This design was run with a modified .lib file in place of the original IHP SG13G2 PDK's. Gate delays, capacitances and power were changed (see the excerpt below), so these are not the results of the original IHP SG13G2. The PDK's .lef, .gds and wire RC files are unchanged.

### config.mk
export PLATFORM = ihp-sg13g2
export DESIGN_NAME = prog_loader
export DESIGN_NICKNAME = d
export VERILOG_FILES = /design/src/rtl/prog_loader_pkg.sv /design/src/rtl/prog_loader.sv
export SDC_FILE = /design/constraint.sdc
export NUM_CORES = 1
export LEC_CHECK = 0
export ABC_AREA = 1
export BUFFER_PORTS_ARGS = -buffer_cell sg13g2_buf_1
export CAP_MARGIN = 20
export CORE_AREA = 35 35 156 159
export CTS_CLUSTER_DIAMETER = 200
export DETAILED_ROUTE_END_ITERATION = 6
export DIE_AREA = 0 0 191 194
export LIB_FILES = /design/modified/sg13g2_stdcell_typ_1p20V_25C.lib
export PLACE_DENSITY_LB_ADDON = 0.12
export SLEW_MARGIN = 10
export SYNTH_ARGS = -nofsm -noshare
export SYNTH_HDL_FRONTEND = slang
export SYNTH_SLANG_ARGS = --single-unit
export TNS_END_PERCENT = 100
### constraint.sdc
create_clock -name clk -period 1.99 [get_ports clk]
set_input_delay 0.2985 -clock clk [delete_from_list [all_inputs] [get_ports clk]]
set_output_delay 0.2985 -clock clk [all_outputs]
set_load 0.02 [all_outputs]
### src/rtl/prog_loader_pkg.sv
// prog_loader_pkg: shared address/data types, loader state and error codes, memory map constants
package prog_loader_pkg;

    localparam int ADDR_W    = 6;
    localparam int DATA_W    = 8;
    localparam int MEM_DEPTH = 64;

    typedef struct packed {
        logic [ADDR_W-1:0] phys_addr;
    } addr_t;

    typedef struct packed {
        logic [DATA_W-1:0] raw_data;
    } data_t;

    localparam logic [ADDR_W-1:0] NORMAL = 6'd0;
    localparam logic [ADDR_W-1:0] SWINT  = 6'd16;
    localparam logic [ADDR_W-1:0] EXC    = 6'd32;
    localparam logic [ADDR_W-1:0] HWINT  = 6'd48;

    typedef enum logic [2:0] {
        IDLE,
        LEN,
        DATA,
        CHK,
        DONE,
        ERR
    } loader_state_t;

    typedef enum logic [1:0] {
        NONE     = 2'd0,
        BAD_ADDR = 2'd1,
        BAD_LEN  = 2'd2,
        BAD_CHK  = 2'd3
    } loader_err_t;

    // Widened so an oversized length byte cannot wrap back into range.
    function automatic logic len_ok(input logic [ADDR_W-1:0] base, input logic [7:0] len);
        return (len != 8'd0) && (({3'b000, base} + {1'b0, len}) <= 9'(MEM_DEPTH));
    endfunction

endpackage

### src/rtl/prog_loader.sv
// prog_loader: framed byte-stream loader writing the program memory and holding the CPU while busy
module prog_loader
    import prog_loader_pkg::*;
(
    input  logic        clk,
    input  logic        rst,
    input  logic        in_valid,
    input  logic [7:0]  in_data,
    output logic        in_ready,
    output logic        mem_we,
    output addr_t       mem_addr,
    output data_t       mem_wdata,
    output logic        busy,
    output logic        done,
    output logic        err,
    output logic [1:0]  err_code,
    input  logic        err_clr
);

    loader_state_t     r_state;
    loader_err_t       r_err_code;
    logic              r_in_ready;
    logic              r_mem_we;
    addr_t             r_mem_addr;
    data_t             r_mem_wdata;
    logic              r_busy;
    logic              r_done;
    logic              r_err;
    logic [ADDR_W-1:0] r_base;
    logic [ADDR_W-1:0] r_ptr;
    logic [6:0]        r_cnt;
    logic [7:0]        r_acc;
    logic [7:0]        w_acc_next;

    assign w_acc_next = r_acc + in_data;

    assign in_ready  = r_in_ready;
    assign mem_we    = r_mem_we;
    assign mem_addr  = r_mem_addr;
    assign mem_wdata = r_mem_wdata;
    assign busy      = r_busy;
    assign done      = r_done;
    assign err       = r_err;
    assign err_code  = r_err_code;

    // in_ready is low only in DONE and ERR, so in_valid alone marks a transfer elsewhere.
    always_ff @(posedge clk) begin
        if (rst) begin
            r_state     <= IDLE;
            r_in_ready  <= 1'b1;
            r_mem_we    <= 1'b0;
            r_mem_addr  <= '0;
            r_mem_wdata <= '0;
            r_busy      <= 1'b0;
            r_done      <= 1'b0;
            r_err       <= 1'b0;
            r_err_code  <= NONE;
            r_base      <= '0;
            r_ptr       <= '0;
            r_cnt       <= '0;
            r_acc       <= '0;
        end else begin
            r_mem_we <= 1'b0;
            r_done   <= 1'b0;
            case (r_state)
                IDLE: if (in_valid) begin
                    if (in_data[7:6] != 2'b00) begin
                        r_state    <= ERR;
                        r_err      <= 1'b1;
                        r_err_code <= BAD_ADDR;
                        r_in_ready <= 1'b0;
                    end else begin
                        r_base  <= in_data[5:0];
                        r_acc   <= in_data;
                        r_busy  <= 1'b1;
                        r_state <= LEN;
                    end
                end
                LEN: if (in_valid) begin
                    if (!len_ok(r_base, in_data)) begin
                        r_state    <= ERR;
                        r_err      <= 1'b1;
                        r_err_code <= BAD_LEN;
                        r_busy     <= 1'b0;
                        r_in_ready <= 1'b0;
                    end else begin
                        r_cnt   <= in_data[6:0];
                        r_acc   <= w_acc_next;
                        r_ptr   <= r_base;
                        r_state <= DATA;
                    end
                end
                DATA: if (in_valid) begin
                    r_mem_we              <= 1'b1;
                    r_mem_addr.phys_addr  <= r_ptr;
                    r_mem_wdata.raw_data  <= in_data;
                    r_ptr                 <= r_ptr + 1'b1;
                    r_cnt                 <= r_cnt - 1'b1;
                    r_acc                 <= w_acc_next;
                    r_state               <= (r_cnt == 7'd1) ? CHK : DATA;
                end
                CHK: if (in_valid) begin
                    r_acc      <= w_acc_next;
                    r_busy     <= 1'b0;
                    r_in_ready <= 1'b0;
                    if (w_acc_next == 8'd0) begin
                        r_state <= DONE;
                        r_done  <= 1'b1;
                    end else begin
                        r_state    <= ERR;
                        r_err      <= 1'b1;
                        r_err_code <= BAD_CHK;
                    end
                end
                DONE: begin
                    r_in_ready <= 1'b1;
                    r_state    <= IDLE;
                end
                ERR: if (err_clr) begin
                    r_err      <= 1'b0;
                    r_err_code <= NONE;
                    r_in_ready <= 1'b1;
                    r_state    <= IDLE;
                end
                default: r_state <= IDLE;
            endcase
        end
    end

endmodule

### ihp-sg13g2_excerpts/config.mk
# Excerpt of ihp-sg13g2/config.mk
# A value set with ?= is a default, which the design's own settings replace.
export DONT_USE_CELLS += \
sg13g2_lgcp_1 \
sg13g2_sighold \
sg13g2_slgcp_1 \
sg13g2_dfrbp_2
export IO_PLACER_V ?= Metal2
export IO_PLACER_H ?= Metal3
export MIN_ROUTING_LAYER    ?= Metal2
export MAX_ROUTING_LAYER    ?= Metal5
### ihp-sg13g2_excerpts/tech.lef
# Excerpt of ihp-sg13g2/lef/sg13g2_tech.lef
LAYER Metal2
  TYPE ROUTING ;
  DIRECTION VERTICAL ;
  PITCH 0.48 ;
  WIDTH 0.20 ;
END Metal2
LAYER Metal3
  TYPE ROUTING ;
  DIRECTION HORIZONTAL ;
  PITCH 0.42 ;
  WIDTH 0.20 ;
END Metal3
LAYER Metal4
  TYPE ROUTING ;
  DIRECTION VERTICAL ;
  PITCH 0.48 ;
  WIDTH 0.20 ;
END Metal4
LAYER Metal5
  TYPE ROUTING ;
  DIRECTION HORIZONTAL ;
  PITCH 0.42 ;
  WIDTH 0.20 ;
END Metal5
# Excerpt of ihp-sg13g2/lef/sg13g2_stdcell.lef
SITE CoreSite
  CLASS CORE ;
  SIZE 0.48 BY 3.78 ;
END CoreSite
### ihp-sg13g2_excerpts/setRC.tcl
# Excerpt of ihp-sg13g2/setRC.tcl
# Resistance in kohm and capacitance in pF, per um of wire. Final timing uses extracted values instead.
set_layer_rc -layer Metal2 -resistance 2.53519E-03 -capacitance 1.69121E-04
set_layer_rc -layer Metal3 -resistance 1.54329E-03 -capacitance 1.82832E-04
set_layer_rc -layer Metal4 -resistance 6.31424E-04 -capacitance 1.66454E-04
set_layer_rc -layer Metal5 -resistance 6.84051E-04 -capacitance 8.57431E-05
set_wire_rc -signal -resistance 2.07259E-03 -capacitance 1.73072E-04
set_wire_rc -clock -resistance 2.48603E-03 -capacitance 1.44812E-04
### ihp-sg13g2_excerpts/modified/cells.lib
/* Modified .lib (not the original IHP SG13G2 values) */
/* Excerpt of the modified library that the flow read. Cells: for some kinds of gate, the type with
   the most total area after synthesis (run 1). Some cells of the worst setup path after layout (run
   1) are included. Some of that path's arcs have their delay table, with only the index points near
   the path's slews and loads. Further tables are examples, with their first few index points only.
   Other cells, attributes and tables are omitted. */
/* /design/modified/sg13g2_stdcell_typ_1p20V_25C.lib (modified) */
library (sg13g2_stdcell_typ_1p20V_25C) {
  delay_model : table_lookup;
  capacitive_load_unit (1,pf);
  leakage_power_unit : "1pW";
  time_unit : "1ns";
  voltage_unit : "1V";
  nom_voltage : 1.2;
  power_lut_template (POWER_7x7ds1) {
    variable_1 : input_transition_time;
    variable_2 : total_output_net_capacitance;
  }
  lu_table_template (TIMING_DELAY_7x7ds1) {
    variable_1 : input_net_transition;
    variable_2 : total_output_net_capacitance;
  }
  power_lut_template (passive_POWER_7x1ds1) {
    variable_1 : input_transition_time;
  }
  cell (sg13g2_a21o_1) {
    area : 12.7008;
    cell_leakage_power : 142.466;
    pin (X) {
      direction : "output";
      function : "((A1*A2)+B1)";
      timing () {
        related_pin : "A1";
        timing_sense : positive_unate;
        timing_type : combinational;
        cell_rise (TIMING_DELAY_7x7ds1) {
          index_1 ("0.0186, 0.0966");
          index_2 ("0.001, 0.0234");
          values ( \
            "0.100961, 0.189325", \
            "0.145804, 0.234324" \
          );
        }
      }
    }
    pin (A1) {
      direction : "input";
      capacitance : 0.002473;
      rise_capacitance : 0.00246608;
      fall_capacitance : 0.00247992;
    }
    pin (A2) {
      direction : "input";
      capacitance : 0.00255468;
      rise_capacitance : 0.00259476;
      fall_capacitance : 0.00251458;
    }
    pin (B1) {
      direction : "input";
      capacitance : 0.00239478;
      rise_capacitance : 0.00245332;
      fall_capacitance : 0.00233625;
    }
  }
  cell (sg13g2_and2_1) {
    area : 9.072;
    cell_leakage_power : 173.389;
    pin (X) {
      direction : "output";
      function : "(A*B)";
      timing () {
        related_pin : "A";
        timing_sense : positive_unate;
        timing_type : combinational;
        cell_rise (TIMING_DELAY_7x7ds1) {
          index_1 ("0.0186, 0.0966, 0.174");
          index_2 ("0.001, 0.0234, 0.039");
          values ( \
            "0.108728, 0.221534, 0.293207", \
            "0.161519, 0.275922, 0.34747", \
            "0.196162, 0.31192, 0.383839" \
          );
        }
      }
    }
    pin (A) {
      direction : "input";
      capacitance : 0.00183064;
      rise_capacitance : 0.00183195;
      fall_capacitance : 0.00182933;
    }
    pin (B) {
      direction : "input";
      capacitance : 0.00182601;
      rise_capacitance : 0.00186444;
      fall_capacitance : 0.00178757;
    }
  }
  cell (sg13g2_buf_1) {
    area : 7.2576;
    pin (X) {
      direction : "output";
      function : "A";
      timing () {
        related_pin : "A";
        timing_sense : positive_unate;
        timing_type : combinational;
        cell_rise (TIMING_DELAY_7x7ds1) {
          index_1 ("0.0186, 0.0966");
          index_2 ("0.001, 0.0234");
          values ( \
            "0.0685872, 0.159135", \
            "0.114505, 0.205935" \
          );
        }
      }
    }
    pin (A) {
      direction : "input";
      capacitance : 0.00215022;
      rise_capacitance : 0.00217809;
      fall_capacitance : 0.00212235;
    }
  }
  cell (sg13g2_buf_8) {
    area : 23.5872;
    cell_leakage_power : 706.544;
    pin (X) {
      direction : "output";
      function : "A";
    }
    pin (A) {
      direction : "input";
      capacitance : 0.00813749;
      rise_capacitance : 0.00827341;
      fall_capacitance : 0.00800158;
    }
  }
  cell (sg13g2_dfrbpq_1) {
    area : 48.9888;
    cell_leakage_power : 893.403;
    pin (Q) {
      direction : "output";
      function : "IQ";
    }
    pin (CLK) {
      direction : "input";
      capacitance : 0.0026312;
      rise_capacitance : 0.00282088;
      fall_capacitance : 0.00240989;
      internal_power () {
        rise_power (passive_POWER_7x1ds1) {
          index_1 ("0.0186, 0.0966");
          values ( \
            "0.0146922, 0.0141785" \
          );
        }
      }
    }
    pin (D) {
      direction : "input";
      capacitance : 0.00134864;
      rise_capacitance : 0.00133905;
      fall_capacitance : 0.00135823;
    }
    pin (RESET_B) {
      direction : "input";
      capacitance : 0.00483233;
      rise_capacitance : 0.00484176;
      fall_capacitance : 0.00482446;
    }
    ff (IQ,IQN) {
      clear : "RESET_B'";
      clocked_on : "CLK";
      next_state : "D";
    }
  }
  cell (sg13g2_dfrbpq_2) {
    area : 50.8032;
    pin (Q) {
      direction : "output";
      function : "IQ";
      timing () {
        related_pin : "CLK";
        timing_sense : non_unate;
        timing_type : rising_edge;
        cell_rise (TIMING_DELAY_7x7ds1) {
          index_1 ("0.0186, 0.0966, 0.174");
          index_2 ("0.001, 0.0468, 0.078");
          values ( \
            "0.209349, 0.299056, 0.353505", \
            "0.256285, 0.345981, 0.400389", \
            "0.288394, 0.37807, 0.432426" \
          );
        }
      }
    }
    pin (CLK) {
      direction : "input";
      capacitance : 0.00264011;
      rise_capacitance : 0.00283012;
      fall_capacitance : 0.00241842;
    }
    pin (D) {
      direction : "input";
      capacitance : 0.00135212;
      rise_capacitance : 0.00134266;
      fall_capacitance : 0.00136158;
    }
    pin (RESET_B) {
      direction : "input";
      capacitance : 0.00487418;
      rise_capacitance : 0.00488403;
      fall_capacitance : 0.00486599;
    }
    ff (IQ,IQN) {
      clear : "RESET_B'";
      clocked_on : "CLK";
      next_state : "D";
    }
  }
  cell (sg13g2_inv_1) {
    area : 5.4432;
    cell_leakage_power : 69.3035;
    pin (Y) {
      direction : "output";
      function : "!(A)";
      timing () {
        related_pin : "A";
        timing_sense : negative_unate;
        timing_type : combinational;
        cell_fall (TIMING_DELAY_7x7ds1) {
          index_1 ("0.0186, 0.0966, 0.174");
          index_2 ("0.001, 0.0234");
          values ( \
            "0.0276385, 0.100286", \
            "0.055161, 0.163811", \
            "0.0700655, 0.211134" \
          );
        }
      }
      internal_power () {
        related_pin : "A";
        rise_power (POWER_7x7ds1) {
          index_1 ("0.0186, 0.0966");
          index_2 ("0.001, 0.0234");
          values ( \
            "0.00203462, 0.00261639", \
            "0.00203401, 0.00229254" \
          );
        }
      }
    }
    pin (A) {
      direction : "input";
      capacitance : 0.00295347;
      rise_capacitance : 0.00300678;
      fall_capacitance : 0.00290018;
    }
  }
  cell (sg13g2_nand2_1) {
    area : 7.2576;
    cell_leakage_power : 99.9321;
    pin (Y) {
      direction : "output";
      function : "!(A*B)";
      internal_power () {
        related_pin : "B";
        rise_power (POWER_7x7ds1) {
          index_1 ("0.0186, 0.0966");
          index_2 ("0.001, 0.0234, 0.039");
          values ( \
            "0.00285804, 0.00307421, 0.00303805", \
            "0.00263453, 0.00287476, 0.00288238" \
          );
        }
      }
    }
    pin (A) {
      direction : "input";
      capacitance : 0.00222217;
      rise_capacitance : 0.00225428;
      fall_capacitance : 0.00219005;
    }
    pin (B) {
      direction : "input";
      capacitance : 0.00229315;
      rise_capacitance : 0.00238394;
      fall_capacitance : 0.00220235;
    }
  }
  cell (sg13g2_nand2_2) {
    area : 10.8864;
    pin (Y) {
      direction : "output";
      function : "!(A*B)";
      timing () {
        related_pin : "A";
        timing_sense : negative_unate;
        timing_type : combinational;
        cell_rise (TIMING_DELAY_7x7ds1) {
          index_1 ("0.0186, 0.0966, 0.174");
          index_2 ("0.001, 0.0468, 0.078");
          values ( \
            "0.0212626, 0.0901608, 0.135269", \
            "0.0405308, 0.134526, 0.181199", \
            "0.0498408, 0.169482, 0.221679" \
          );
        }
        cell_fall (TIMING_DELAY_7x7ds1) {
          index_1 ("0.0186, 0.0966");
          index_2 ("0.001, 0.0468");
          values ( \
            "0.0288694, 0.133626", \
            "0.0506108, 0.17668" \
          );
        }
      }
      timing () {
        related_pin : "B";
        timing_sense : negative_unate;
        timing_type : combinational;
        cell_rise (TIMING_DELAY_7x7ds1) {
          index_1 ("0.0186, 0.0966, 0.174");
          index_2 ("0.001, 0.0468");
          values ( \
            "0.0255972, 0.0939377", \
            "0.0507236, 0.138844", \
            "0.0636474, 0.174768" \
          );
        }
      }
    }
    pin (A) {
      direction : "input";
      capacitance : 0.00430555;
      rise_capacitance : 0.00437685;
      fall_capacitance : 0.00423425;
    }
    pin (B) {
      direction : "input";
      capacitance : 0.00439911;
      rise_capacitance : 0.00458328;
      fall_capacitance : 0.00421494;
    }
  }
  cell (sg13g2_nand2b_1) {
    area : 9.072;
    pin (Y) {
      direction : "output";
      function : "!(!A_N*B)";
      timing () {
        related_pin : "B";
        timing_sense : negative_unate;
        timing_type : combinational;
        cell_fall (TIMING_DELAY_7x7ds1) {
          index_1 ("0.0186, 0.0966");
          index_2 ("0.001, 0.0234");
          values ( \
            "0.0393696, 0.137806", \
            "0.0636159, 0.174685" \
          );
        }
      }
    }
    pin (A_N) {
      direction : "input";
      capacitance : 0.00172648;
      rise_capacitance : 0.00174952;
      fall_capacitance : 0.00170344;
    }
    pin (B) {
      direction : "input";
      capacitance : 0.00232953;
      rise_capacitance : 0.00242066;
      fall_capacitance : 0.00223842;
    }
  }
  cell (sg13g2_nor2_1) {
    area : 7.2576;
    cell_leakage_power : 125.214;
    pin (Y) {
      direction : "output";
      function : "!(A+B)";
      timing () {
        related_pin : "A";
        timing_sense : negative_unate;
        timing_type : combinational;
        cell_rise (TIMING_DELAY_7x7ds1) {
          index_1 ("0.0186, 0.0966, 0.174");
          index_2 ("0.001, 0.0234");
          values ( \
            "0.0696335, 0.287042", \
            "0.108914, 0.338706", \
            "0.130257, 0.383785" \
          );
        }
      }
    }
    pin (A) {
      direction : "input";
      capacitance : 0.00276702;
      rise_capacitance : 0.00274108;
      fall_capacitance : 0.00279295;
    }
    pin (B) {
      direction : "input";
      capacitance : 0.00265634;
      rise_capacitance : 0.00272342;
      fall_capacitance : 0.00258926;
    }
  }
  cell (sg13g2_o21ai_1) {
    area : 9.072;
    cell_leakage_power : 136.771;
    pin (Y) {
      direction : "output";
      function : "!((A1+A2)*B1)";
      timing () {
        related_pin : "A1";
        timing_sense : negative_unate;
        timing_type : combinational;
        cell_rise (TIMING_DELAY_7x7ds1) {
          index_1 ("0.0186, 0.0966");
          index_2 ("0.001, 0.0234, 0.039");
          values ( \
            "0.0909044, 0.304133, 0.450138", \
            "0.129674, 0.348204, 0.494594" \
          );
        }
      }
    }
    pin (A1) {
      direction : "input";
      capacitance : 0.00296696;
      rise_capacitance : 0.00304848;
      fall_capacitance : 0.00288545;
    }
    pin (A2) {
      direction : "input";
      capacitance : 0.00293973;
      rise_capacitance : 0.00310424;
      fall_capacitance : 0.00277522;
    }
    pin (B1) {
      direction : "input";
      capacitance : 0.00282447;
      rise_capacitance : 0.00290367;
      fall_capacitance : 0.00274528;
    }
  }
  cell (sg13g2_or2_1) {
    area : 9.072;
    cell_leakage_power : 112.597;
    pin (X) {
      direction : "output";
      function : "(A+B)";
      timing () {
        related_pin : "A";
        timing_sense : positive_unate;
        timing_type : combinational;
        cell_rise (TIMING_DELAY_7x7ds1) {
          index_1 ("0.0186, 0.0966, 0.174");
          index_2 ("0.001, 0.0234, 0.039");
          values ( \
            "0.0749677, 0.162714, 0.220479", \
            "0.124395, 0.212837, 0.270674", \
            "0.156271, 0.245869, 0.303651" \
          );
        }
      }
    }
    pin (A) {
      direction : "input";
      capacitance : 0.00246875;
      rise_capacitance : 0.0024593;
      fall_capacitance : 0.00247819;
    }
    pin (B) {
      direction : "input";
      capacitance : 0.00229712;
      rise_capacitance : 0.00234896;
      fall_capacitance : 0.00224527;
    }
  }
  cell (sg13g2_tiehi) {
    area : 7.2576;
    cell_leakage_power : 98.1317;
    pin (L_HI) {
      direction : "output";
      function : "1";
    }
  }
  cell (sg13g2_xnor2_1) {
    area : 14.5152;
    cell_leakage_power : 237.616;
    pin (Y) {
      direction : "output";
      function : "!(A^B)";
      timing () {
        related_pin : "A";
        timing_sense : non_unate;
        timing_type : combinational;
        cell_rise (TIMING_DELAY_7x7ds1) {
          index_1 ("0.0186, 0.0966, 0.174");
          index_2 ("0.001, 0.0234, 0.039");
          values ( \
            "0.0854019, 0.292672, 0.433865", \
            "0.128642, 0.343175, 0.48494", \
            "0.155504, 0.386796, 0.529786" \
          );
        }
      }
    }
    pin (A) {
      direction : "input";
      capacitance : 0.00444121;
      rise_capacitance : 0.00446743;
      fall_capacitance : 0.00441499;
    }
    pin (B) {
      direction : "input";
      capacitance : 0.00401976;
      rise_capacitance : 0.00403659;
      fall_capacitance : 0.00400294;
    }
  }
}
# results with the modified .lib
Word level (Yosys, flattened, before mapping)
Cells that the tools add are included.
{ "totals": {"reg_bits": 51, "mem_bits_rw": 0, "memories": 0, "romBits": 0, "latch_bits": 0} }
{ "classes": {"eq_ne": 17, "magnitude_cmp": 1, "n_mul": 0, "muxes": 52, "div_mod_pow": 0, "addsub": 4, "n_bitwise": 4, "reduce_logical": 21, "shifts": 0} }
{ "ops": {"columns": ["operator", "count"], "rows": [
  ["$mux 8", 5],
  ["$pmux 8 s3", 1],
  ["$mux 3", 7],
  ["$mux 7", 3],
  ["$ne 2x2->1 const B", 10],
  ["$mux 1", 19],
  ["$mux 6", 3],
  ["$pmux 3 s5", 1],
  ["$mux 2", 7],
  ["$pmux 7 s2", 1],
  ["$pmux 6 s2", 1],
  ["$reduce_and 6->1", 2],
  ["$add 6x8->9", 1],
  ["$le 9x7->1 const B", 1],
  ["$add 8x8->8", 1],
  ["$logic_not 8->1", 1],
  ["$pmux 2 s4", 1],
  ["$reduce_and 8->1", 1],
  ["$reduce_bool 8->1", 1],
  ["$eq 7x1->1 const B", 1],
  ["$reduce_and 7->1", 1],
  ["$sub 7x1->7 const B", 1],
  ["$add 6x1->6 const B", 1],
  ["$eq 3x2->1 const B", 2],
  ["19 further kinds", 26]
]} }

Logic depth before layout (Yosys ltp)
Gate-level depths: netlist (run 1).
{ "logic_depth": {"word_depth": 6, "mapped_depth": 24, "depth_no_buf": 22} }

Worst setup path after synthesis (run 1)
OpenSTA, ideal clock, no wires.
{ "synth_path": {"kind": "input -> register", "from": "input in_data[1]", "to": "register r_state[1]", "t_arrival_ps": 1617, "setup_slack_ps": 227, "n_path_buf": 2, "cell_stages": 22, "required_ps": 1844, "cell_sequence": "buf_8 inv_8 nand2_2 nand2_2 nand2_2 nand2_2 nand2_2 nand2_2 nand2_2 nand2_1 nand2b_1 inv_1 nand2_1 inv_1 nand2_2 nand2_2 nand3_1 nand2_2 nand2_2 buf_4 a21o_1 inv_1"} }
{ "synth_between": {"elab_chain_len": 6, "elab_cells_between_ends": 7} }
{ "synth_rtl": {"columns": ["item", "line", "source"], "rows": [
  ["start, declared", "prog_loader.sv:8", "input logic [7:0] in_data,"],
  ["$add 6x8->9", "prog_loader_pkg.sv:39", "return (len != 8'd0) && (({3'b000, base} + {1'b0, len}) <= 9'(MEM_DEPTH));"],
  ["$le 9x7->1", "prog_loader_pkg.sv:39", null],
  ["$logic_and 1x1->1 (*)", "prog_loader_pkg.sv:39", null],
  ["$mux 3 (*)", "prog_loader.sv:80", "if (!len_ok(r_base, in_data)) begin"],
  ["$mux 3 (*)", "prog_loader.sv:79", "LEN: if (in_valid) begin"],
  ["$pmux 3 s5 (*)", "prog_loader.sv:65", "case (r_state)"],
  ["end signal, assigned", "prog_loader.sv:100", "r_state <= (r_cnt == 7'd1) ? CHK : DATA;"],
  ["end, declared", "prog_loader.sv:20", "loader_state_t r_state;"]
]} }
Every way passes the cells marked *; elsewhere a longest branch is shown, timed or not. The select of a mux whose other input is x is not followed.
A chain may end at the register's enable or synchronous reset.

Worst setup path in the final report (run 1)
{ "layout_path": {"from": "register r_base[1]", "to": "register r_ptr[0]"} }
{ "layout_between": {"elab_chain_len": 5} }
{ "layout_rtl": {"columns": ["item", "line", "source"], "rows": [
  ["start, declared", "prog_loader.sv:29", "logic [ADDR_W-1:0] r_base;"],
  ["start signal, assigned", "prog_loader.sv:73", "r_base <= in_data[5:0];"],
  ["$add 6x8->9", "prog_loader_pkg.sv:39", null],
  ["$le 9x7->1", "prog_loader_pkg.sv:39", null],
  ["$logic_and 1x1->1", "prog_loader_pkg.sv:39", null],
  ["$ne 2x2->1 (no source line)", null, null],
  ["$reduce_and 4->1 (no source line)", null, null],
  ["end signal, assigned", "prog_loader.sv:89", "r_ptr <= r_base;"],
  ["end signal, assigned", "prog_loader.sv:97", "r_ptr <= r_ptr + 1'b1;"],
  ["end, declared", "prog_loader.sv:30", "logic [ADDR_W-1:0] r_ptr;"]
]} }
Every way passes these cells.

Cells and area after synthesis (run 1), for the excerpt's cell types
{ "synth_cell_usage": {"columns": ["lib_cell", "count", "area_um2"], "rows": [
  ["dfrbpq_1", 51, 2498.4],
  ["nand2_1", 147, 1066.9],
  ["inv_1", 109, 593.3],
  ["o21ai_1", 38, 344.7],
  ["a21o_1", 16, 203.2],
  ["nand2_2", 15, 163.3],
  ["nand2b_1", 14, 127.0],
  ["xnor2_1", 5, 72.6],
  ["buf_8", 3, 70.8],
  ["buf_1", 8, 58.1],
  ["nor2_1", 6, 43.5],
  ["and2_1", 4, 36.3],
  ["or2_1", 1, 9.1],
  ["tiehi", 1, 7.3],
  ["types not in the excerpt (12)", 101, 970.7],
  ["total", 519, 6265.1]
]} }

Worst setup path after layout (run 1), arc by arc
Loads are pin plus wire capacitance. Wire resistance can move a delay away from a plain table lookup.
{ "layout_launch": {"kind": "register -> register", "launch_clk_at_ns": 0.3453} }
{ "layout_arcs": {"columns": ["lib_cell", "arc", "edges", "input_wire_delay_ns", "input_transition_ns", "load_pF", "cell_delay_ns", "out_arrival_ns"], "rows": [
  ["dfrbpq_2", "CLK->Q", "rise->rise", 0.0000, 0.0815, 0.0257, 0.2954, 0.6407],
  ["buf_1", "A->X", "rise->rise", 0.0002, 0.0795, 0.0056, 0.1233, 0.7642],
  ["nand2_2", "B->Y", "rise->fall", 0.0001, 0.0471, 0.0094, 0.0638, 0.8280],
  ["nand2_2", "B->Y", "fall->rise", 0.0001, 0.0736, 0.0060, 0.0522, 0.8803],
  ["nand2_2", "A->Y", "rise->fall", 0.0001, 0.0370, 0.0126, 0.0617, 0.9421],
  ["nand2_2", "A->Y", "fall->rise", 0.0001, 0.0524, 0.0063, 0.0388, 0.9810],
  ["nand2_2", "A->Y", "rise->fall", 0.0001, 0.0335, 0.0113, 0.0574, 1.0385],
  ["nand2_1", "A->Y", "fall->rise", 0.0000, 0.0481, 0.0031, 0.0389, 1.0775],
  ["nand2b_1", "B->Y", "rise->fall", 0.0000, 0.0352, 0.0063, 0.0684, 1.1459],
  ["inv_2", "A->Y", "fall->rise", 0.0000, 0.0522, 0.0056, 0.0453, 1.1912],
  ["nand2_2", "B->Y", "rise->fall", 0.0000, 0.0345, 0.0067, 0.0532, 1.2445],
  ["inv_2", "A->Y", "fall->rise", 0.0000, 0.0375, 0.0059, 0.0410, 1.2856],
  ["nand2_2", "B->Y", "rise->fall", 0.0001, 0.0313, 0.0055, 0.0494, 1.3350],
  ["nand2_2", "A->Y", "fall->rise", 0.0000, 0.0355, 0.0088, 0.0381, 1.3731],
  ["nand3_1", "C->Y", "rise->fall", 0.0000, 0.0476, 0.0120, 0.1397, 1.5129],
  ["nand2_2", "A->Y", "fall->rise", 0.0002, 0.1258, 0.0054, 0.0541, 1.5672],
  ["nand2_2", "A->Y", "rise->fall", 0.0000, 0.0425, 0.0369, 0.1224, 1.6896],
  ["inv_4", "A->Y", "fall->rise", 0.0006, 0.1502, 0.0271, 0.0945, 1.7846],
  ["buf_1", "A->X", "rise->rise", 0.0002, 0.0760, 0.0077, 0.1296, 1.9144],
  ["nand3_1", "A->Y", "rise->fall", 0.0001, 0.0575, 0.0041, 0.0792, 1.9936],
  ["nand3_1", "A->Y", "fall->rise", 0.0000, 0.0654, 0.0040, 0.0519, 2.0456],
  ["inv_1", "A->Y", "rise->fall", 0.0000, 0.0609, 0.0026, 0.0493, 2.0949]
]} }
{ "layout_path_end": {"t_arrival_ns": 2.0949, "required_ns": 2.1979, "setup_slack_ns": 0.1030} }

# results with the modified .lib
==> impl_metrics.tcl, run 1 <==
set metrics [dict create \
    multiInputGateArea_um2 2976 \
    cp_common_cell "nand2_2" \
    drcViolationCount 0 \
    required_ps 2200 \
    wl_metal3_um 5207 \
    rsz0062_at_grt "yes" \
    r2r_start "r_base[1]" \
    startpoint "r_base[1]" \
    die_h_um 194 \
    maxCapViolCount 0 \
    synthDistinctLibCells 26 \
    syn_area_um2 6265 \
    path_cells "buf_1 > nand2_2 > nand2_2 > nand2_2 > nand2_2 > nand2_2 > nand2_1 > nand2b_1 > inv_2 > nand2_2 > inv_2 > nand2_2 > nand2_2 > nand3_1 > nand2_2 > nand2_2 > inv_4 > buf_1 > nand3_1 > nand3_1 > inv_1" \
    overflow 0 \
    drt-total-wl_um 12740 \
    grt_pass1_wl_um 20010 \
    dp_slack_ps -178.0 \
    h-tree-depth 3 \
    insertion_delay_ps 350 \
    track_usage_pct 4.640 \
    critical_path_buf_inv_count 6 \
    syn_area_per_cell_um2 12.07 \
    synth_top_area_share_pct 39.88 \
    drv_fanout 0 \
    hold_path.startpoint "rst" \
    max_freq_mhz 530.0 \
    coreArea_um2 14630 \
    yosysTopAreaCell "dfrbpq_1" \
    dieArea_um2 37050 \
    yosysSeqAreaShare_pct 39.88 \
    ant_nets 0 \
    syn2layout_area_growth_pct 19.26 \
    antennaDiodeCount 0 \
    cts_sinks 51 \
    synth_area_leaders "dfrbpq_1 (40%), nand2_1 (17%), nand3_1 (10%)" \
    slew_headroom_pct 87.95 \
    metal2_length_um 7258 \
    synthCells 519 \
    crit_path_start_kind "flip-flop" \
    min_period_ps 1887 \
    globalplace.congestion 0.4797 \
    setup_tns_ps 0 \
    finalClockSkew_ps 15.40 \
    io_buffers 32 \
    setup_violations 0 \
    avgRoutedWirePerCell_um 19.19 \
    die_w_um 191 \
    n_fill_cell 935 \
    worstSetupEndpointType "flip-flop" \
    grt_pass1_vias 3256 \
    post-route-period-util_pct 94.82 \
    nNetsFinal 673 \
    leakage_nw 749.9 \
    yosysWarnings 1 \
    cts_tree "done" \
    dr_wl_metal4_um 275 \
    crit_fanout 6 \
    hp-class "input port to flip-flop" \
    cts_buffers 9 \
    seqCellArea_um2 2502 \
    critPathArrivalTime_ps 2090 \
    powerDensity_nw_per_um2 401.1 \
    clock-root-buffer "buf_4" \
    worst_pin_slew_ps 302.1 \
    crit_family "simple AND/OR/NAND/NOR gates" \
    drive_gt1_share_pct 9.789 \
    drt_iter0_markers 166 \
    ios 33 \
    timing.hold.ws_ps 225.0 \
    crit_path_top_delay_cell "dfrbpq_2" \
    hpwl_um 10420 \
    drv_slew 0 \
    vias 3365 \
    rows 32 \
    antenna_found_initial 0 \
    cts_buffer_depth 2 \
    peakVddDrop_mv 7.770 \
    drt_pass1_iterations 4 \
    postSynthRegisterBits 51 \
    finalHoldViolCount 0 \
    clkTransAtPathRegs_ps 80 \
    critical_path.max_stage_delay_ps 300 \
    initial_utilization_pct 42.82 \
    post_drt_via_cell_ratio 5.068 \
    grt_start_max_net_pins 9 \
    crit_type "flip-flop to flip-flop" \
    tap-cell-count 0 \
    worst_slack_ps 103.0 \
    status "completed" \
]
[stage by stage]
stage | std cells | util, % | power (mW) | cell area (um^2)
6_report | 664 | 51.07 | 2.997 | 7472
3_5_place_dp | 639 | 48.44 | 2.475 | 7087
4_1_cts | 654 | 49.59 | 2.985 | 7256
3_3_place_gp | 639 | 48.44 | 2.470 | 7087
5_1_grt | 664 | 51.07 | 3.124 | 7472
2_1_floorplan | 569 | - | 2.350 | 6628
[Yosys cell counts]
cell type  count
nand2_1      147
nand3_1       71
xor2_1         2
o21ai_1       38
a21oi_1        3
nand4_1        5
buf_2          6
xnor2_1        5
dfrbpq_1      51
nor3_1         1
buf_4          2
a21o_1        16
nand3b_1       4
inv_8          1
buf_1          8
nor4_1         2
tiehi          1
nand2b_1      14
nor2_1         6
inv_4          1
inv_2          3
or2_1          1
buf_8          3
inv_1        109
and2_1         4
nand2_2       15
[power breakdown]
part           internal, mW  total [mW]  switching, mW
Clock                 0.287       0.520          0.232
Combinational         0.260       0.506          0.247
Sequential             1.94        1.97         0.0261
[area by class of cell]
type,instances,share of cell area [%]
sequential,51,33.49
tie,51,4.954
timing repair buffer,100,10.83
clock buffer,9,1.748
inverter,114,8.791
multi-input combinational,334,39.83
clock inverter,5,0.3643
[cells in the final DEF, fill, tap and decap left out, types with 14 or more instances in the layout]
master | netlist | final
nand2_2 | 15 | 32
nand2_1 | 147 | 130
nand3_1 | 71 | 71
o21ai_1 | 38 | 38
nand2b_1 | 14 | 14
dfrbpq_1 | 51 | 49
a21o_1 | 16 | 16
inv_1 | 109 | 109
tiehi | 1 | 51
buf_1 | 8 | 89
[final timing paths]
check                           cells past startpoint        to  slack (ps)
worst max-delay path                               21  r_ptr[0]         100
worst min-delay path                                2  r_acc[7]         220
worst max register to register                     21  r_ptr[0]         100
worst min register to register                      2  in_ready         380
[what timing repair did]
item                       in CTS  in global routing
setup buffers                   1                 10
pin swaps                       0                  4
resized for setup               2                 32
hold buffers                    0                  0
setup endpoints to repair      16                 27
[routing by layer]
metal / GRT usage (%) / vias to the layer above / part of all wire [%]
Metal2: 11.91 / 1429 / 57
Metal1: - / 1875 / -
Metal4: 0 / 0 / 2.2
Metal5: 0 / - / 0
Metal3: 7.185 / 61 / 41
[flip-flops by register name (all words and copies together), names as in the netlist]
register,cells
r_acc,8
mem_we,1
err,1
r_ptr,6
in_ready,1
r_cnt,7
r_base,6
mem_wdata,8
err_code,2
r_state,3
mem_addr,6
busy,1
done,1
[cell families (layout without fill, tap and decap cells)]
kind of cell | count (synthesis) | count (layout) | share of synthesized area (%)
buffers and inverters | 133 | 228 | 13.67
xor gates and xnor gates | 7 | 7 | 1.622
other | 1 | 51 | 0.1158
DFF | 51 | 51 | 39.88
AOI/OAI and AO/OA | 57 | 57 | 9.180
and+or+nand+nor | 270 | 270 | 35.53
[worst register-to-register path, stage by stage, from the launching register on]
cell and delay, ps:
dfrbpq_2 300, buf_1 120, nand2_2 60, nand2_2 50
nand2_2 60, nand2_2 40, nand2_2 60, nand2_1 40
nand2b_1 70, inv_2 50, nand2_2 50, inv_2 40
nand2_2 50, nand2_2 40, nand3_1 140, nand2_2 50
nand2_2 120, inv_4 100, buf_1 130, nand3_1 80
nand3_1 50, inv_1 50
Note: power is estimated with default switching activity, not from simulation.
==> run 2, diff against run 1 <==
- CORE_AREA: 35 35 156 159 -> 35 35 150 165
- DIE_AREA: 0 0 191 194 -> 0 0 185 200
# results with the modified .lib
==> impl_metrics.tcl, run 2 (same netlist as run 1, synthesis figures left out) <==
set metrics [dict create \
    status "completed" \
    crit_fanout 4 \
    avgRoutedWirePerCell_um 19.06 \
    powerDensity_nw_per_um2 403.8 \
    cts_hold_buf 0 \
    ios 33 \
    maxCapViolCount 0 \
    globalplace.congestion 0.4963 \
    drt_pass1_iterations 4 \
    dieArea_um2 37000 \
    cts_buffers 9 \
    grt_start_max_net_pins 9 \
    antenna_found_initial 0 \
    antennaDiodeCount 0 \
    overflow 0 \
    dp_slack_ps -182.9 \
    die_w_um 185 \
    multiInputGateArea_um2 2947 \
    final_cell_mix "nand2_1 (138), inv_1 (112), buf_1 (85)" \
    coreArea_um2 14310 \
    n_fill_cell 885 \
    drv_fanout 0 \
    wl_metal3_um 5135 \
    min_period_ps 1806 \
    drcViolationCount 0 \
    rsz0062_at_grt "yes" \
    insertion_delay_ps 340 \
    cts_sinks 51 \
    hpwl_um 10420 \
    final_util_pct 51.87 \
    clock-root-buffer "buf_4" \
    worst_slack_ps 183.9 \
    finalHoldViolCount 0 \
    drt_iter0_markers 135 \
    syn2layout_area_growth_pct 18.48 \
    seqCellArea_um2 2508 \
    finalClockSkew_ps 7.811 \
    nNetsFinal 672 \
    grt_pass1_vias 3271 \
    initial_utilization_pct 43.78 \
    post_drt_via_cell_ratio 4.982 \
    track_usage_pct 4.662 \
    layout_commonest_cell "nand2_1" \
    cts_buffer_depth 2 \
    die_h_um 200 \
    critPathArrivalTime_ps 2000 \
    ant_nets 0 \
    setup_violations 0 \
    worst_pin_slew_ps 344.1 \
    vias 3303 \
    top_layer "Metal4" \
    cts_tree "done" \
    h-tree-depth 3 \
    post-route-period-util_pct 90.76 \
    tap-cell-count 0 \
    slew_headroom_pct 86.27 \
    drive_gt1_share_pct 9.050 \
    crit_path_start_kind "flip-flop" \
    max_freq_mhz 553.7 \
    leakage_nw 730.1 \
    metal2_length_um 7234 \
    required_ps 2190 \
    grt_pass1_wl_um 20040 \
    clkTransAtPathRegs_ps 80 \
    hp-class "input port to flip-flop" \
    rows 33 \
    dr_wl_metal4_um 266 \
    crit_type "flip-flop to flip-flop" \
    worstSetupEndpointType "flip-flop" \
    drt-total-wl_um 12640 \
    drv_slew 0 \
    peakVddDrop_mv 13.77 \
    io_buffers 32 \
]
run 2: cell count changes in the layout (fill, tap and decap cells not counted), moves of 3 or more:
cell and delta:
dfrbpq_2 +3, inv_1 +3, inv_2 -3, buf_1 -4, dfrbpq_1 -3, nand2_2 -8, buf_2 +3, nand2_1 +8
run 2: final cells by class:
class                      instances  share of cell area (%)
timing repair buffer              99                   10.63
clock inverter                     5                  0.3667
sequential                        51                   33.78
tie                               51                   4.987
clock buffer                       9                   1.760
inverter                         114                   8.775
multi-input combinational        334                   39.70
run 2: per-layer routing:
metal / global-route usage, % / up-vias
Metal5: 0 / -
Metal4: 0 / 0
Metal3: 7.025 / 47
Metal2: 12.17 / 1390
Metal1: - / 1866
run 2: power breakdown:
group	switching, mW	internal (mW)	total (mW)
clock	0.240	0.288	0.529
combinational	0.244	0.253	0.497
sequential	0.0254	1.95	1.97
total	0.510	2.49	3.00
run 2: stage by stage:
| step | setup TNS [ps] | cells | hold WS (ps) | area (um^2) | power (mW) |
|---|---|---|---|---|---|
| 2_1_floorplan | 0 | 569 | 342.2 | 6628 | 2.350 |
| 3_3_place_gp | -2199 | 641 | 360.8 | 7105 | 2.469 |
| 3_5_place_dp | -3264 | 641 | 362.5 | 7105 | 2.476 |
| 4_1_cts | 0 | 656 | 181.4 | 7270 | 2.988 |
| 5_1_grt | -264.7 | 663 | 192.1 | 7423 | 3.118 |
| 6_report | 0 | 663 | 194.7 | 7423 | 2.997 |
run 2: what timing repair did:
action                                  in CTS  in global routing
setup buffers                                1                  7
gates resized for setup                      0                 26
endpoints found under the setup margin       1                 27
pin swaps                                    0                  6
run 2: worst paths after layout:
check | startpoint | endpoint | slack (ps) | cells after the start
worst min register to register | in_ready | in_ready | 380 | 2
worst max-delay path | r_base[1] | r_acc[4] | 180 | 23
worst min-delay path | rst | r_acc[7] | 190 | 2
worst max register to register | r_base[1] | r_acc[4] | 180 | 23
run 2: worst max-delay path, stage by stage, from the launching register on:
cell      delay, ps
dfrbpq_2        280
inv_4            40
nand2_2          50
nand2_2          40
nand2_2          60
nand2_2          40
nand2_2          60
nand2_2          30
nand2_2          60
nand2_1          40
nand2b_1         60
inv_1            50
nand2_1          60
inv_1            60
nand2_2          50
nand2_2          30
nand2_1          60
nand2_1          50
nand3_1          80
buf_4           140
buf_2           110
o21ai_1         110
nand2_1          70
inv_1            50
==> run 3, diff against run 2 <==
- GPL_ROUTABILITY_DRIVEN: unset -> 1
- RECOVER_POWER: unset -> 50
- SETUP_SLACK_MARGIN: unset -> 0.02
# results with the modified .lib
==> impl_metrics.tcl, run 3 (same netlist as run 1, synthesis figures left out) <==
set metrics [dict create \
    post_drt_via_cell_ratio 4.985 \
    use_metal3_pct 7.025 \
    status "completed" \
    insertion_delay_ps 340 \
    crit_type "flip-flop to flip-flop" \
    antenna_found_initial 0 \
    antennaDiodeCount 0 \
    grt_pass1_vias 3271 \
    drt-total-wl_um 12690 \
    leakage_nw 726.6 \
    vias 3300 \
    min_period_ps 1808 \
    coreArea_um2 14310 \
    track_usage_pct 4.662 \
    drv_slew 0 \
    finalHoldViolCount 0 \
    finish.instance_area_um2 7441 \
    drt_pass1_iterations 4 \
    tap-cell-count 0 \
    globalplace.congestion 0.4963 \
    syn2layout_area_growth_pct 18.77 \
    critPathArrivalTime_ps 2010 \
    initial_utilization_pct 43.78 \
    slew_headroom_pct 86.50 \
    rsz0062_at_grt "yes" \
    busiest_layer "Metal2" \
    clock-root-buffer "buf_4" \
    cts_hold_buf 0 \
    drv_fanout 0 \
    worstSetupEndpointType "flip-flop" \
    peakVddDrop_mv 14.03 \
    clkTransAtPathRegs_ps 80 \
    metal4_usage_pct 0 \
    hpwl_um 10420 \
    max_freq_mhz 553.1 \
    layout_commonest_cell "nand2_1" \
    nNetsFinal 671 \
    drcViolationCount 0 \
    final_util_pct 52.00 \
    placed_cell_area_um2 7105 \
    h-tree-depth 3 \
    powerDensity_nw_per_um2 403.2 \
    crit_fanout 4 \
    drive_gt1_share_pct 10.27 \
    ios 33 \
    cts_buffers 9 \
    die_h_um 200 \
    overflow 0 \
    cts_buffer_depth 2 \
    final_cell_mix "nand2_1 (132), inv_1 (110), buf_1 (84)" \
    avgRoutedWirePerCell_um 19.17 \
    timing.hold.ws_ps 185.4 \
    maxCapViolCount 0 \
    dieArea_um2 37000 \
    post-route-period-util_pct 90.85 \
    hp-class "input port to flip-flop" \
    drt_iter0_markers 123 \
    io_buffers 32 \
    die_w_um 185 \
    setup_violations 0 \
    cts_sinks 51 \
    finalClockSkew_ps 10.56 \
    crit_path_start_kind "flip-flop" \
    use_metal2_pct 12.17 \
    ant_nets 0 \
    cts_tree "done" \
    grt_pass1_wl_um 20040 \
    required_ps 2190 \
    rows 33 \
    grt_start_max_net_pins 9 \
    worst_pin_slew_ps 338.4 \
]
## run 3: per-layer routing
metal / vias up / wire [um]
Metal5: - / 0
Metal1: 1865 / -
Metal2: 1391 / 7241
Metal3: 44 / 5172
Metal4: 0 / 275
## run 3: final timing paths
| check | start | to | slack, ps | depth (start not counted) |
|---|---|---|---|---|
| hold / removal | rst | r_acc[7] | 190 | 2 |
| setup reg to reg | r_base[1] | r_acc[4] | 180 | 23 |
| setup / recovery | r_base[1] | r_acc[4] | 180 | 23 |
| hold reg to reg | in_ready | in_ready | 380 | 2 |
## run 3: repair_timing
item                       CTS  global route
setup endpoints to repair    5            27
pin swaps                    0             7
resized for setup            0            34
cloned                       0             0
setup buffers                1             7
## run 3: power by group
part | internal (mW) | switching (mW) | total [mW]
registers | 1.95 | 0.0260 | 1.97
logic | 0.254 | 0.246 | 0.500
clock network | 0.288 | 0.240 | 0.528
## run 3: through the flow
| step | setup WS, ps | power (mW) | setup TNS, ps | cells |
|---|---|---|---|---|
| 6_report | 182.1 | 3.000 | 0 | 662 |
| 5_1_grt | -39.18 | 3.121 | -179.8 | 662 |
| 4_1_cts | 34.37 | 2.988 | 0 | 656 |
| 3_5_place_dp | -182.9 | 2.476 | -3264 | 641 |
| 3_3_place_gp | -179.9 | 2.469 | -2199 | 641 |
| 2_1_floorplan | 226.7 | 2.350 | 0 | 569 |
## run 3: final cells by class
type / count / area, um^2
Fill cell: 888 / 6869
Multi-Input combinational cell: 334 / 2968
Sequential cell: 51 / 2508
Timing Repair Buffer: 98 / 782.0
Inverter: 114 / 655.0
Tie cell: 51 / 370.1
Clock buffer: 9 / 130.6
Clock inverter: 5 / 27.22
## run 3: critical path: stages (launching register included)
cell      delay (ps)
dfrbpq_2         280
inv_4             40
nand2_2           50
nand2_2           40
nand2_2           60
nand2_2           40
nand2_2           60
nand2_2           30
nand2_2           60
nand2_1           40
nand2b_1          60
inv_1             50
nand2_1           60
inv_1             60
nand2_2           60
nand2_2           30
nand2_1           60
nand2_1           40
nand3_1           80
buf_4            140
buf_2            110
o21ai_1          110
nand2_1           70
inv_1             50
